[config.mk]
export PLATFORM = asap7
export DESIGN_NAME = ps2_key_sched
export DESIGN_NICKNAME = d
export VERILOG_FILES = /design/src/rtl/ps2_key_sched.sv
export SDC_FILE = /design/constraint.sdc
export NUM_CORES = 1
export LEC_CHECK = 0
export ABC_CLOCK_PERIOD_IN_PS = 500
export BUFFER_PORTS_ARGS = -buffer_cell BUFx2_ASAP7_75t_R
export CORE_ASPECT_RATIO = 1.2
export CORE_MARGIN = 1.5
export CORE_UTILIZATION = 55
export CORNER = TC
export CTS_CLUSTER_DIAMETER = 25
export DETAILED_ROUTE_END_ITERATION = 7
export PLACE_DENSITY = 0.86
export SLEW_MARGIN = 15
export SYNTH_ARGS = -nofsm -noshare
export SYNTH_HDL_FRONTEND = slang
export SYNTH_SLANG_ARGS = --single-unit
[constraint.sdc]
# times in ps, capacitances in fF
create_clock -name sys_clk -period 500 [get_ports sys_clk]
set_clock_uncertainty 20 [all_clocks]
set_input_delay 75 -clock sys_clk [delete_from_list [all_inputs] [get_ports sys_clk]]
set_output_delay 75 -clock sys_clk [all_outputs]
set_load 1 [all_outputs]
[src/rtl/ps2_key_sched.sv]
// PS/2 key-event scheduler: synchronizes the driver keyword, waits for it to settle,
// decodes make/break into a held bitmap and queues one press event per key-down.
module ps2_key_sched #(
  parameter int unsigned STABLE_CYC = 4,
  parameter int unsigned FIFO_DEPTH = 4
) (
  input  logic        sys_clk,
  input  logic        rst_n,
  input  logic [15:0] key_code,
  output logic        ev_valid,
  output logic [2:0]  ev_key,
  input  logic        ev_ready,
  output logic [7:0]  held,
  output logic        overflow,
  input  logic        clr_overflow
);

  localparam int unsigned CntW  = $clog2(STABLE_CYC + 1);
  localparam int unsigned AddrW = $clog2(FIFO_DEPTH);
  localparam logic [CntW-1:0] CntMax = CntW'(STABLE_CYC);
  localparam logic [CntW-1:0] CntOne = CntW'(1);
  localparam logic [AddrW:0]  PtrOne = (AddrW + 1)'(1);

  typedef enum logic [1:0] {StIdle, StSettle, StDecode} state_e;

  state_e          r_state, w_state_d;
  logic [15:0]     r_s1, r_s2;
  logic [15:0]     r_last_kw, w_last_kw_d;
  logic [15:0]     r_cand, w_cand_d;
  logic [CntW-1:0] r_cnt, w_cnt_d;
  logic [7:0]      r_held, w_held_d;
  logic            r_overflow;

  logic [2:0]      r_mem [FIFO_DEPTH];
  logic [AddrW:0]  r_wr_ptr, r_rd_ptr;

  logic            w_hit;
  logic [2:0]      w_id;
  logic            w_release, w_push, w_pop, w_wr_en, w_drop;
  logic            w_empty, w_full;

  always_ff @(posedge sys_clk or negedge rst_n) begin
    if (!rst_n) begin
      r_s1 <= '0;
      r_s2 <= '0;
    end else begin
      r_s1 <= key_code;
      r_s2 <= r_s1;
    end
  end

  always_ff @(posedge sys_clk or negedge rst_n) begin
    if (!rst_n) begin
      r_state   <= StIdle;
      r_last_kw <= '0;
      r_cand    <= '0;
      r_cnt     <= '0;
    end else begin
      r_state   <= w_state_d;
      r_last_kw <= w_last_kw_d;
      r_cand    <= w_cand_d;
      r_cnt     <= w_cnt_d;
    end
  end

  always_comb begin
    w_state_d   = r_state;
    w_last_kw_d = r_last_kw;
    w_cand_d    = r_cand;
    w_cnt_d     = r_cnt;
    unique case (r_state)
      StIdle: begin
        if (r_s2 != r_last_kw) begin
          w_cand_d  = r_s2;
          w_cnt_d   = CntOne;
          w_state_d = StSettle;
        end
      end
      StSettle: begin
        // Any change restarts the full stability window from the new value.
        if (r_s2 != r_cand) begin
          w_cand_d = r_s2;
          w_cnt_d  = CntOne;
        end else if (r_cnt == CntMax) begin
          w_state_d = StDecode;
        end else begin
          w_cnt_d = r_cnt + CntOne;
        end
      end
      StDecode: begin
        w_last_kw_d = r_cand;
        w_state_d   = StIdle;
      end
      default: w_state_d = StIdle;
    endcase
  end

  // Prefix bytes 0xF0/0xE0 are absent from this table, so a bare prefix never acts.
  always_comb begin
    w_hit = 1'b1;
    w_id  = 3'd0;
    case (r_cand[7:0])
      8'h1C:   w_id = 3'd0;
      8'h23:   w_id = 3'd1;
      8'h1D:   w_id = 3'd2;
      8'h1B:   w_id = 3'd3;
      8'h16:   w_id = 3'd4;
      8'h1E:   w_id = 3'd5;
      8'h75:   w_id = 3'd6;
      8'h5A:   w_id = 3'd7;
      default: w_hit = 1'b0;
    endcase
  end

  always_comb begin
    w_release = 1'b0;
    w_push    = 1'b0;
    w_held_d  = r_held;
    if (r_state == StDecode && w_hit) begin
      if (r_cand[15:8] == 8'hF0) begin
        w_release        = 1'b1;
        w_held_d[w_id]   = 1'b0;
      end else if (!r_held[w_id]) begin
        w_push           = 1'b1;
        w_held_d[w_id]   = 1'b1;
      end
    end
  end

  assign w_empty = (r_wr_ptr == r_rd_ptr);
  assign w_full  = (r_wr_ptr[AddrW] != r_rd_ptr[AddrW]) &&
                   (r_wr_ptr[AddrW-1:0] == r_rd_ptr[AddrW-1:0]);
  assign w_pop   = !w_empty && ev_ready;
  assign w_wr_en = w_push && (!w_full || w_pop);
  assign w_drop  = w_push && w_full && !w_pop;

  always_ff @(posedge sys_clk or negedge rst_n) begin
    if (!rst_n) begin
      r_wr_ptr <= '0;
      r_rd_ptr <= '0;
      for (int i = 0; i < int'(FIFO_DEPTH); i++) r_mem[i] <= '0;
    end else begin
      if (w_wr_en) begin
        r_mem[r_wr_ptr[AddrW-1:0]] <= w_id;
        r_wr_ptr                   <= r_wr_ptr + PtrOne;
      end
      if (w_pop) r_rd_ptr <= r_rd_ptr + PtrOne;
    end
  end

  always_ff @(posedge sys_clk or negedge rst_n) begin
    if (!rst_n) begin
      r_held     <= '0;
      r_overflow <= 1'b0;
    end else begin
      r_held <= w_held_d;
      if (w_drop) r_overflow <= 1'b1;
      else if (clr_overflow) r_overflow <= 1'b0;
    end
  end

  assign ev_valid = !w_empty;
  assign ev_key   = r_mem[r_rd_ptr[AddrW-1:0]];
  assign held     = r_held;
  assign overflow = r_overflow;

endmodule
* Yosys cells after proc, flatten, opt, wreduce, memory -nomap -nowiden
Index checks and enable logic that the tools add are counted. W data, S select, Z words.
Word-level totals: output and inout bits 13, input port bits 20, register bits 96
Cells by class: eq/ne operators 23, multiplexer cells 30, order comparisons 5, reduce and logical (&&, ||, !) cells 20, bitwise operators 5, add/sub/neg operators 3
Operators by type and width (number):
- $eq A8 B5 Y1 const B | 5
- $mux W16 | 2
- $ne A16 B16 Y1 | 2
- $pmux W16 S2 | 1
- $pmux W3 S7 | 1
- $mux W3 | 6
- $eq A8 B7 Y1 const B | 2
- $mux W8 | 2
- $bwmux W12 | 1
- $ne A2 B2 Y1 const B | 5
- $add A3 B1 Y3 const B | 3
- $reduce_and A3 Y1 | 3
- $and A8 B8 Y8 | 1
- $eq A8 B6 Y1 const B | 1
- $eq A8 B8 Y1 const B | 1
- $logic_and A1 B1 Y1 | 8
- $mux W1 | 8
- $not A8 Y8 | 1
- $or A8 B8 Y8 | 1
- $reduce_or A8 Y1 | 1
- $bmux W3 S2 | 1
- $demux W3 S2 | 1
- $ge A3 B3 Y1 const B | 2
- $mux W2 | 3
- other kinds (20) | 24

* Longest topological paths before layout
Gate-level depths: netlist (run 1).
depth in word-level cells 10, gate-level depth with buffers 11, gate-level depth less buffers 8

* Worst setup path before layout (run 1)
Ideal clock, no wire load.
kind register to register, from register r_cand[6], to register r_wr_ptr[2], cell stages (with the launch flop) 10, period minus slack after synthesis 395.2 ps, arrival 349.2 ps, slack 104.8 ps, setup time 26.0 ps, cell sequence DFFASRHQNx1 -> INVx3 -> OR5x1 -> OR3x2 -> OA211x2 -> OR4x1 -> AND4x2 -> BUFx12f -> NAND2x2 -> XOR2x1
On the way: cells in the longest elaborated chain, start to end 8, elaborated cells between the ends (all ways) 18, those cells by class eq/ne (8); mux (7); reduce/logical (3)
Ends and longest elaborated chain:
- start: declaration | line 29 | logic [15:0] r_cand, w_cand_d;
- start signal: assignment | line 61 | r_cand <= w_cand_d;
- $eq A8 B7 Y1, or another cell as far along | line 102 | case (r_cand[7:0])
- $pmux W3 S7 | line 102
- $bmux W1 S3 | line 123 | end else if (!r_held[w_id]) begin
- $mux W1 (not written as such) | line 123
- $mux W1 | line 123
- $mux W1 | line 120 | if (r_cand[15:8] == 8'hF0) begin
- $mux W1 * | line 119 | if (r_state == StDecode && w_hit) begin
- $logic_and A1 B1 Y1 * | line 134 | assign w_wr_en = w_push && (!w_full || w_pop);
- end signal: assignment | line 145 | r_wr_ptr <= r_wr_ptr + PtrOne;
- end: declaration | line 35 | logic [AddrW:0] r_wr_ptr, r_rd_ptr;
Mark *: on every way between the ends. The rest lies on a longest branch, timed or not. The select of a mux whose other input is x is not followed. A chain may end at the register's enable or synchronous reset.

* Final worst setup path (run 1)
from register r_cand[4], to register r_wr_ptr[1]
Same word-level chain as after synthesis.

==> metrics.json, run 1 <==
{
  "status": {"value": "complete, no violations"},
  "dominantRegCellSynth": {"value": "DFFASRHQNx1_ASAP7_75t_R"},
  "vias_per_cell": {"value": 6.524},
  "post-route-cell-area": {"value": 82.97, "unit": "um^2"},
  "vias": {"value": 4567},
  "holdCritStartpoint": {"value": "ev_ready"},
  "cts_sinks": {"value": 96},
  "synthDominantCellAreaShare": {"value": 51.78, "unit": "%"},
  "crit_required": {"value": 531, "unit": "ps"},
  "slew_at_the_pin_closest_to_its_max_slew_limit": {"value": 214.3, "unit": "ps"},
  "relSlewSlack": {"value": 33.03, "unit": "%"},
  "report.power.total": {"value": 400.3, "unit": "uW"},
  "layout-drive-gt1-share": {"value": 33.77, "unit": "%"},
  "yosysWarningCount": {"value": 1},
  "max_freq": {"value": 2156, "unit": "MHz"},
  "p_comb_share": {"value": 22.7, "unit": "%"},
  "cellInternalPower": {"value": 259.0, "unit": "uW"},
  "detail_route.wirelength": {"value": 1.262, "unit": "mm"},
  "synth-seq-cells": {"value": 96},
  "grt_overflow_total": {"value": 0},
  "core_region_area": {"value": 124.7, "unit": "um^2"},
  "cp_top_family": {"value": "simple AND/OR/NAND/NOR gates"},
  "synthesis.area": {"value": 70.28, "unit": "um^2"},
  "dr.pass1.iters": {"value": 3},
  "min_period": {"value": 463.8, "unit": "ps"},
  "timing_worst_setup_path_type": {"value": "flop to flop"},
  "yosysTopAreaCell": {"value": "DFFASRHQNx1_ASAP7_75t_R"},
  "site_row_count": {"value": 45},
  "synth.distinct_cells": {"value": 41},
  "grt_setup_unrepaired": {"value": "false"},
  "pwr-share-seq": {"value": 44.9, "unit": "%"},
  "die_width": {"value": 13.32, "unit": "um"},
  "grt_pass1_vias": {"value": 4246},
  "slowest_stage": {"value": "AND4x2_ASAP7_75t_R"},
  "synthToLayoutAreaGrowth": {"value": 18.07, "unit": "%"},
  "initial_utilization": {"value": 56.37, "unit": "%"},
  "placedInstanceArea": {"value": 78.67, "unit": "um^2"},
  "layoutNonFillerInstCount": {"value": 700},
  "synth_common_cells": {"value": "DFFASRHQNx1_ASAP7_75t_R, INVx1_ASAP7_75t_R, XNOR2x2_ASAP7_75t_R"},
  "insertedDiodeCount": {"value": 0},
  "routabilityCongestion": {"value": 0.5585},
  "numPortBuffers": {"value": 32},
  "drt-initial-drc-count": {"value": 142},
  "final_net_count": {"value": 625},
  "max-vdd-ir-drop": {"value": 2.790, "unit": "mV"},
  "setup-violations-final": {"value": 0},
  "clk_pin_slew": {"value": 32, "unit": "ps"},
  "worst_ep_arrival_time": {"value": 495, "unit": "ps"},
  "timing.final.crit_share": {"value": 92.76, "unit": "%"},
  "cts_repair_resize_count": {"value": 0},
  "pre_cts_slack": {"value": 47.84, "unit": "ps"},
  "post-synth-top-count-cell": {"value": "DFFASRHQNx1_ASAP7_75t_R"},
  "chipHeight": {"value": 15.38, "unit": "um"},
  "grt_max_degree": {"value": 67},
  "cts_root_buf": {"value": "BUFx4_ASAP7_75t_R"},
  "swShare": {"value": 35.29, "unit": "%"},
  "startpoint": {"value": "r_cand[4]$_DFFE_PN0P_"},
  "clock_tree.buffer_depth": {"value": 2},
  "synth_cells": {"value": 441},
  "critical-path-max-stage-delay": {"value": 83, "unit": "ps"},
  "max_h_tree_level": {"value": 3},
  "numCtsBuffers": {"value": 9},
  "crit_path_cell_trace": {"value": "INVx1, AND5x1, AND4x1, OR3x1, OR4x1, AND4x2, AND4x2, XNOR2x2"},
  "clockPowerShare": {"value": 32.4, "unit": "%"},
  "power_leakage": {"value": 57.31, "unit": "nW"},
  "power_density": {"value": 4825, "unit": "mW/mm^2"},
  "cp-end-kind": {"value": "flop"},
  "worst_skew_late_latency": {"value": 67, "unit": "ps"},
  "finalHoldViolCount": {"value": 0},
  "timing.critical_path.fanout_max": {"value": 22},
  "critPathMostFrequentCell": {"value": "AND4x2_ASAP7_75t_R"},
  "number_of_buffers_and_inverters_on_the_critical_path": {"value": 1},
  "design.die.area": {"value": 204.9, "unit": "um^2"},
  "avgSynthCellArea": {"value": 0.1594, "unit": "um^2"},
  "hold_class": {"value": "input port to flop"},
  "cp-start-kind": {"value": "flop"},
  "global_routing_usage_summed_across_all_routing_layers": {"value": 7.695, "unit": "%"},
  "filler_cell_count": {"value": 600},
  "remaining_antenna_violation_count_after_routing": {"value": 0},
  "worstReg2RegStart": {"value": "r_cand[4]$_DFFE_PN0P_"},
  "detailedPlacementHpwl": {"value": 972.8, "unit": "um"},
  "post-cts-setup-buffer-count": {"value": 0},
  "p_switching": {"value": 141.3, "unit": "uW"},
  "ys_seq_area_share": {"value": 51.78, "unit": "%"},
  "tritoncts": {"value": "done"},
  "grt_pass1_wl": {"value": 2.062, "unit": "mm"},
  "count_of_pins_over_their_slew_limit": {"value": 0},
  "max_cap_viols": {"value": 0},
  "detail_route.wl_per_cell": {"value": 1.803, "unit": "um"},
  "setup_total_negative_slack": {"value": 0, "unit": "ps"},
  "synthArstFlopShare": {"value": 100.0, "unit": "%"},
  "num_ports": {"value": 33},
  "final.setup.worst_slack": {"value": 36.20, "unit": "ps"},
  "yosys-top-cells-area": {"value": "DFFASRHQNx1_ASAP7_75t_R, XNOR2x2_ASAP7_75t_R, AOI21x1_ASAP7_75t_R"},
  "drc": {"value": 0},
  "numPlacedInstances": {"value": 651}
}
[state kept, by name, indices dropped and copies added, names as in the netlist]
name	count
r_cnt	3
r_s2	16
held	8
r_mem	12
r_state	2
overflow	1
r_wr_ptr	3
r_rd_ptr	3
r_last_kw	16
r_s1	16
r_cand	16
[area by class of cell]
| type | count | area, um^2 | area share [%] |
|---|---|---|---|
| Clock buffer | 9 | 0.9185 | 1.107 |
| Clock inverter | 7 | 0.9769 | 1.177 |
| Inverter | 64 | 2.901 | 3.497 |
| Multi-Input combinational cell | 267 | 29.63 | 35.71 |
| Sequential cell | 96 | 36.39 | 43.86 |
| Tap cell | 90 | 2.624 | 3.163 |
| Tie cell | 96 | 4.199 | 5.061 |
| Timing Repair Buffer | 71 | 5.336 | 6.431 |
[logic make-up (layout without fill, tap and decap cells)]
group | count (synthesis) | count (layout) | share of synthesized area, %
flip-flops | 96 | 96 | 51.78
AO/OA/AOI/OAI | 99 | 99 | 15.68
AND/OR/NAND/NOR | 132 | 132 | 18.24
XOR/XNOR | 36 | 36 | 8.237
buffers and inverters | 77 | 151 | 5.996
other | 1 | 96 | 0.06224
[power by group through the flow]
stage               combinational (mW)  sequential [mW]  clock, mW
global route                    0.0956            0.180      0.138
finish                          0.0910            0.180      0.130
global placement                0.0845            0.185          0
detailed placement              0.0867            0.185          0
CTS                             0.0896            0.180      0.131
floorplan                       0.0679            0.183          0
[layer usage]
metal  global-route usage (%)  wire, um
M7                          0         0
M2                      15.62       402
M5                      1.649        19
M3                      18.01       734
M4                      1.729       105
M6                          0         0
[final timing paths]
kind | to | slack (ps) | depth (start not counted)
min in group asynchronous | r_rd_ptr[1]$_DFFE_PN0P_ | 8 | 1
hold reg to reg | r_s2[11]$_DFF_PN0_ | 21 | 1
hold / removal | r_rd_ptr[0]$_DFFE_PN0P_ | 6 | 3
setup reg to reg | r_wr_ptr[1]$_DFFE_PN0P_ | 36 | 8
max in group asynchronous | r_last_kw[15]$_DFFE_PN0P_ | 345 | 2
setup / recovery | r_wr_ptr[1]$_DFFE_PN0P_ | 36 | 8
[layout by cell type, fill, tap and decap left out, drive strengths merged]
cell,count
AND2,21
AND3,22
AND4,24
AND5,5
AO21,20
AO31,1
AOI21,28
AOI211,1
AOI22,2
BUF,80
CKINVDC,1
DFFASRHQN,96
INV,70
NAND2,30
NAND3,2
NOR2,8
NOR3,2
OA21,32
OA211,9
OA222,1
OA31,2
OAI21,2
OAI22,1
OR2,3
OR3,9
OR4,5
OR5,1
TIEHI,96
XNOR2,33
XOR2,3
[worst min-delay path, stage by stage]
cell and delay [ps]:
BUFx2_ASAP7_75t_R 18, AOI21x1_ASAP7_75t_R 11, NOR2x1_ASAP7_75t_R 9
[stage by stage]
stage	hold slack (ps)	utilization, %
after floorplan	26.63	-
after global placement	26.74	63.11
after detailed placement	26.91	63.11
after CTS	0.06069	65.86
after global routing	3.326	66.56
final	5.865	66.56
[repair_timing]
| action | 4_1_cts | 5_1_grt |
|---|---|---|
| endpoints found under the hold margin | 17 | 12 |
| hold buffers | 21 | 12 |
| endpoints found under the setup margin | 0 | 0 |
Note: power is estimated with default switching activity, not from simulation.
==> inputs of run 2 (changes only) <==
- CELL_PAD_IN_SITES_DETAIL_PLACEMENT: unset -> 1
- CELL_PAD_IN_SITES_GLOBAL_PLACEMENT: unset -> 1
- CORE_UTILIZATION: 55 -> 52
- CTS_BUF_LIST: unset -> BUFx4_ASAP7_75t_R BUFx8_ASAP7_75t_R
- PLACE_DENSITY: 0.86 -> 0.95
==> metrics.json, run 2 (synthesis results as in run 1) <==
{
  "status": {"value": "complete, no violations"},
  "min_period": {"value": 466.2, "unit": "ps"},
  "post_cts_hold_buffer_count": {"value": 23},
  "layout_common_cells": {"value": "DFFASRHQNx1_ASAP7_75t_R, TIEHIx1_ASAP7_75t_R, BUFx2_ASAP7_75t_R"},
  "numPortBuffers": {"value": 32},
  "reg2reg_setup_slack": {"value": 34, "unit": "ps"},
  "grt_setup_unrepaired": {"value": "false"},
  "grt_pass1_vias": {"value": 4656},
  "worst_ep_arrival_time": {"value": 496, "unit": "ps"},
  "worst_r2r_endpoint": {"value": "r_wr_ptr[1]$_DFFE_PN0P_"},
  "power_leakage": {"value": 57.07, "unit": "nW"},
  "clk_pin_slew": {"value": 30, "unit": "ps"},
  "detail_route.wl_per_cell": {"value": 2.300, "unit": "um"},
  "max_h_tree_level": {"value": 3},
  "cp-start-kind": {"value": "flop"},
  "relSlewSlack": {"value": 36.48, "unit": "%"},
  "num_ports": {"value": 33},
  "max_freq": {"value": 2145, "unit": "MHz"},
  "setup-violations-final": {"value": 0},
  "count_of_pins_over_their_slew_limit": {"value": 0},
  "finalHoldViolCount": {"value": 0},
  "worst_skew_late_latency": {"value": 68, "unit": "ps"},
  "max-vdd-ir-drop": {"value": 3.286, "unit": "mV"},
  "report.power.total": {"value": 398.4, "unit": "uW"},
  "hold_class": {"value": "input port to flop"},
  "chipHeight": {"value": 15.73, "unit": "um"},
  "crit_required": {"value": 530, "unit": "ps"},
  "grt_pass1_wl": {"value": 2.488, "unit": "mm"},
  "utilization": {"value": 63.04, "unit": "%"},
  "drt-initial-drc-count": {"value": 115},
  "setup_total_negative_slack": {"value": 0, "unit": "ps"},
  "worstSetupEndpoint": {"value": "r_wr_ptr[1]$_DFFE_PN0P_"},
  "dr.pass1.iters": {"value": 4},
  "initial_utilization": {"value": 53.46, "unit": "%"},
  "max_cap_viols": {"value": 0},
  "timing_worst_setup_path_type": {"value": "flop to flop"},
  "synthToLayoutAreaGrowth": {"value": 17.92, "unit": "%"},
  "site_row_count": {"value": 46},
  "cts_sinks": {"value": 96},
  "core_region_area": {"value": 131.5, "unit": "um^2"},
  "remaining_antenna_violation_count_after_routing": {"value": 0},
  "startpoint": {"value": "r_cand[4]$_DFFE_PN0P_"},
  "cp-end-kind": {"value": "flop"},
  "slew_at_the_pin_closest_to_its_max_slew_limit": {"value": 203.3, "unit": "ps"},
  "timing.final.crit_share": {"value": 93.24, "unit": "%"},
  "global_routing_usage_summed_across_all_routing_layers": {"value": 9.225, "unit": "%"},
  "clock_tree.buffer_depth": {"value": 2},
  "die_width": {"value": 13.61, "unit": "um"},
  "routabilityCongestion": {"value": 0.5603},
  "power_density": {"value": 4807, "unit": "mW/mm^2"},
  "post-cts-setup-buffer-count": {"value": 0},
  "detailedPlacementHpwl": {"value": 1.118, "unit": "mm"},
  "vias": {"value": 4790},
  "timing.critical_path.fanout_max": {"value": 22},
  "worstReg2RegStart": {"value": "r_cand[4]$_DFFE_PN0P_"},
  "numCtsBuffers": {"value": 9},
  "cts_repair_resize_count": {"value": 0},
  "final_net_count": {"value": 624},
  "filler_cell_count": {"value": 954},
  "post-route-cell-area": {"value": 82.87, "unit": "um^2"},
  "grt_max_degree": {"value": 60},
  "insertedDiodeCount": {"value": 0},
  "vias_per_cell": {"value": 6.833},
  "design.die.area": {"value": 214.2, "unit": "um^2"},
  "detail_route.wirelength": {"value": 1.612, "unit": "mm"},
  "r2r.worst_path.cells": {"value": 8},
  "tritoncts": {"value": "done"},
  "grt_overflow_total": {"value": 0},
  "placedInstanceArea": {"value": 78.73, "unit": "um^2"},
  "layout-drive-gt1-share": {"value": 33.66, "unit": "%"},
  "cts_root_buf": {"value": "BUFx4_ASAP7_75t_R"},
  "drc": {"value": 0}
}
==> run 2: changes by cell type in the layout (fill, tap and decap cells not counted), sizes merged <==
cell | before | now
INV | 70 | 69
==> run 2: metrics by stage <==
stage | hold WS [ps] | std cells | setup slack (ps)
2_1_floorplan | 26.63 | 536 | 104.8
3_3_place_gp | 26.82 | 653 | 55.36
3_5_place_dp | 27.68 | 653 | 45.50
4_1_cts | 0.2201 | 692 | 37.48
5_1_grt | -0.5341 | 701 | 20.78
6_report | 3.784 | 701 | 33.80
==> run 2: power breakdown <==
part	internal [mW]	switching [mW]	total [mW]
combinational	0.0460	0.0459	0.0919
sequential	0.171	0.00955	0.180
clock	0.0452	0.0811	0.126
==> run 2: layout make-up <==
type                       count  area, um^2  area share, %
clock buffer                  10       1.094          1.319
clock inverter                 6      0.7144         0.8621
inverter                      64       2.901          3.501
multi-input combinational    267       29.63          35.75
sequential                    96       36.39          43.91
tap                           92       2.683          3.237
tie                           96       4.199          5.067
timing repair buffer          70       5.263          6.351
==> run 2: worst min-delay path by stage <==
stage                  startpoint                 end  slack, ps  cells past startpoint
6_report             key_code[14]  r_s1[14]$_DFF_PN0_          4                      2
3_3_place_gp    r_s1[4]$_DFF_PN0_   r_s2[4]$_DFF_PN0_         27                      1
2_1_floorplan   r_s1[0]$_DFF_PN0_   r_s2[0]$_DFF_PN0_         27                      1
5_1_grt              key_code[14]  r_s1[14]$_DFF_PN0_       -0.5                      2
4_1_cts              key_code[10]  r_s1[10]$_DFF_PN0_        0.2                      2
3_5_place_dp   r_s1[13]$_DFF_PN0_  r_s2[13]$_DFF_PN0_         28                      1
==> run 2: layer usage <==
| layer | vias to the layer above | track usage [%] | part of all wire [%] | wire (um) |
|---|---|---|---|---|
| M7 | - | 0 | 0 | 0 |
| M6 | 0 | 0 | 0 | 0 |
| M5 | 0 | 1.865 | 1.7 | 27 |
| M4 | 30 | 2.324 | 7.4 | 120 |
| M3 | 274 | 22.77 | 61 | 976 |
| M2 | 2781 | 17.01 | 30 | 488 |
| M1 | 1705 | - | - | - |
==> run 2: critical path, cell delays in order (launching register included) <==
cell	delay, ps
DFFASRHQNx1_ASAP7_75t_R	75
INVx1_ASAP7_75t_R	31
AND5x1_ASAP7_75t_R	60
AND4x1_ASAP7_75t_R	46
OR3x1_ASAP7_75t_R	31
OR4x1_ASAP7_75t_R	22
AND4x2_ASAP7_75t_R	81
AND4x2_ASAP7_75t_R	53
XNOR2x2_ASAP7_75t_R	24
==> inputs of run 3 (changes only) <==
- REMOVE_ABC_BUFFERS: unset -> 1
==> metrics.json, run 3 (synthesis results as in run 1) <==
{
  "setup_total_negative_slack": {"value": 0, "unit": "ps"},
  "startpoint": {"value": "r_cand[4]$_DFFE_PN0P_"},
  "crit_required": {"value": 532, "unit": "ps"},
  "grt_pass1_vias": {"value": 4551},
  "max-vdd-ir-drop": {"value": 3.010, "unit": "mV"},
  "layout-drive-gt1-share": {"value": 33.99, "unit": "%"},
  "slew_at_the_pin_closest_to_its_max_slew_limit": {"value": 200.3, "unit": "ps"},
  "grt_overflow_total": {"value": 0},
  "tritoncts": {"value": "done"},
  "timing.final.crit_share": {"value": 90.79, "unit": "%"},
  "routabilityCongestion": {"value": 0.5448},
  "worstReg2RegStart": {"value": "r_cand[4]$_DFFE_PN0P_"},
  "chipHeight": {"value": 15.73, "unit": "um"},
  "count_of_pins_over_their_slew_limit": {"value": 0},
  "design.die.area": {"value": 214.2, "unit": "um^2"},
  "worst_ep_arrival_time": {"value": 486, "unit": "ps"},
  "global_routing_usage_summed_across_all_routing_layers": {"value": 8.273, "unit": "%"},
  "detailedPlacementHpwl": {"value": 1.082, "unit": "mm"},
  "insertedDiodeCount": {"value": 0},
  "power_density": {"value": 4758, "unit": "mW/mm^2"},
  "worstSetupEndpoint": {"value": "held[7]$_DFFE_PN0P_"},
  "layoutNonFillerInstCount": {"value": 704},
  "num_ports": {"value": 33},
  "cp-start-kind": {"value": "flop"},
  "max_h_tree_level": {"value": 3},
  "routedLengthm2": {"value": 457, "unit": "um"},
  "die_width": {"value": 13.61, "unit": "um"},
  "final_net_count": {"value": 627},
  "reg2reg_setup_slack": {"value": 46, "unit": "ps"},
  "m3RoutedLength": {"value": 818, "unit": "um"},
  "report.power.total": {"value": 395.7, "unit": "uW"},
  "site_row_count": {"value": 46},
  "worst_skew_late_latency": {"value": 68, "unit": "ps"},
  "route.m4.wl": {"value": 103, "unit": "um"},
  "detail_route.wirelength": {"value": 1.410, "unit": "mm"},
  "max_cap_viols": {"value": 0},
  "min_period": {"value": 454.0, "unit": "ps"},
  "drt-initial-drc-count": {"value": 119},
  "vias_per_cell": {"value": 6.544},
  "dr.pass1.iters": {"value": 3},
  "numPortBuffers": {"value": 32},
  "clk_pin_slew": {"value": 30, "unit": "ps"},
  "status": {"value": "complete, no violations"},
  "synthToLayoutAreaGrowth": {"value": 18.36, "unit": "%"},
  "post-cts-setup-buffer-count": {"value": 0},
  "post-route-cell-area": {"value": 83.18, "unit": "um^2"},
  "relSlewSlack": {"value": 37.41, "unit": "%"},
  "max_freq": {"value": 2203, "unit": "MHz"},
  "numPlacedInstances": {"value": 655},
  "cp-end-kind": {"value": "flop"},
  "cts_root_buf": {"value": "BUFx4_ASAP7_75t_R"},
  "setup-violations-final": {"value": 0},
  "cts_sinks": {"value": 96},
  "core_region_area": {"value": 131.5, "unit": "um^2"},
  "initial_utilization": {"value": 53.46, "unit": "%"},
  "clock_tree.buffer_depth": {"value": 2},
  "vias": {"value": 4607},
  "finalHoldViolCount": {"value": 0},
  "hold_class": {"value": "input port to asynchronous set/reset pin"},
  "timing.critical_path.fanout_max": {"value": 16},
  "timing_worst_setup_path_type": {"value": "flop to flop"},
  "remaining_antenna_violation_count_after_routing": {"value": 0},
  "placedInstanceArea": {"value": 78.97, "unit": "um^2"},
  "numCtsBuffers": {"value": 9},
  "worst_r2r_endpoint": {"value": "held[7]$_DFFE_PN0P_"},
  "grt_setup_unrepaired": {"value": "false"},
  "power_leakage": {"value": 57.65, "unit": "nW"},
  "grt_max_degree": {"value": 60},
  "r2r.worst_path.cells": {"value": 9},
  "drc": {"value": 0},
  "layout_common_cells": {"value": "DFFASRHQNx1_ASAP7_75t_R, TIEHIx1_ASAP7_75t_R, BUFx2_ASAP7_75t_R"},
  "detail_route.wl_per_cell": {"value": 2.003, "unit": "um"},
  "grt_pass1_wl": {"value": 2.276, "unit": "mm"}
}
[run 3: cell types whose count changed in the layout (fill, tap and decap cells not counted), sizes merged]
cell / previous run / this run
BUF: 80 / 82
INV: 69 / 70
[run 3: critical path, cell delays in order (launching register included)]
cell                     delay, ps
DFFASRHQNx1_ASAP7_75t_R         76
INVx1_ASAP7_75t_R               32
AND5x1_ASAP7_75t_R              60
AND4x1_ASAP7_75t_R              47
OR3x1_ASAP7_75t_R               30
OR4x1_ASAP7_75t_R               19
AND4x2_ASAP7_75t_R              69
BUFx6f_ASAP7_75t_R              36
AND3x1_ASAP7_75t_R              26
OA21x2_ASAP7_75t_R              21
[run 3: per-stage QoR]
step                utilization (%)  setup WS [ps]  hold slack (ps)
CTS                           63.11          49.09         0.004559
global route                  63.28          32.83            3.535
global placement              60.07          67.59            26.82
finish                        63.28          46.04           0.5507
floorplan                         -          69.20            26.63
detailed placement            60.07          55.49            27.29
[run 3: final cells by class]
type	count	area (um^2)
clock buffers	9	0.9185
clock inverters	7	0.8894
fillers	950	48.27
inverters	64	2.901
multi-input cells	267	29.63
flip-flops and latches	96	36.39
well taps	92	2.683
tie cells	96	4.199
repair buffers	73	5.570
[run 3: worst min path at each step]
stage                  startpoint                 endpoint  slack [ps]  cells past startpoint
2_1_floorplan   r_s1[0]$_DFF_PN0_        r_s2[0]$_DFF_PN0_          27                      1
3_3_place_gp   r_s1[10]$_DFF_PN0_       r_s2[10]$_DFF_PN0_          27                      1
3_5_place_dp    r_s1[7]$_DFF_PN0_        r_s2[7]$_DFF_PN0_          27                      1
4_1_cts               key_code[9]        r_s1[9]$_DFF_PN0_       0.005                      2
5_1_grt              clr_overflow     overflow$_DFFE_PN0P_           4                      3
6_report                    rst_n  r_rd_ptr[0]$_DFFE_PN0P_         0.6                      1
[run 3: power breakdown]
part / switching (mW) / internal [mW]
registers: 0.00898 / 0.171
logic: 0.0454 / 0.0463
clock network: 0.0834 / 0.0410
total: 0.138 / 0.258
[run 3: routing by layer]
metal / share of wire (%) / track usage (%) / up-vias
M3: 58 / 19.40 / 246
M6: 0 / 0 / 0
M2: 32 / 16.10 / 2625
M1: - / - / 1711
M4: 7.3 / 2.024 / 25
M5: 2.1 / 2.223 / 0
M7: 0 / 0 / -
[run 3: timing repair]
item | CTS | global route
endpoints found under the setup margin | 0 | 0
resized for setup | 0 | 0
hold buffers | 30 | 3
hold endpoints to repair | 17 | 3
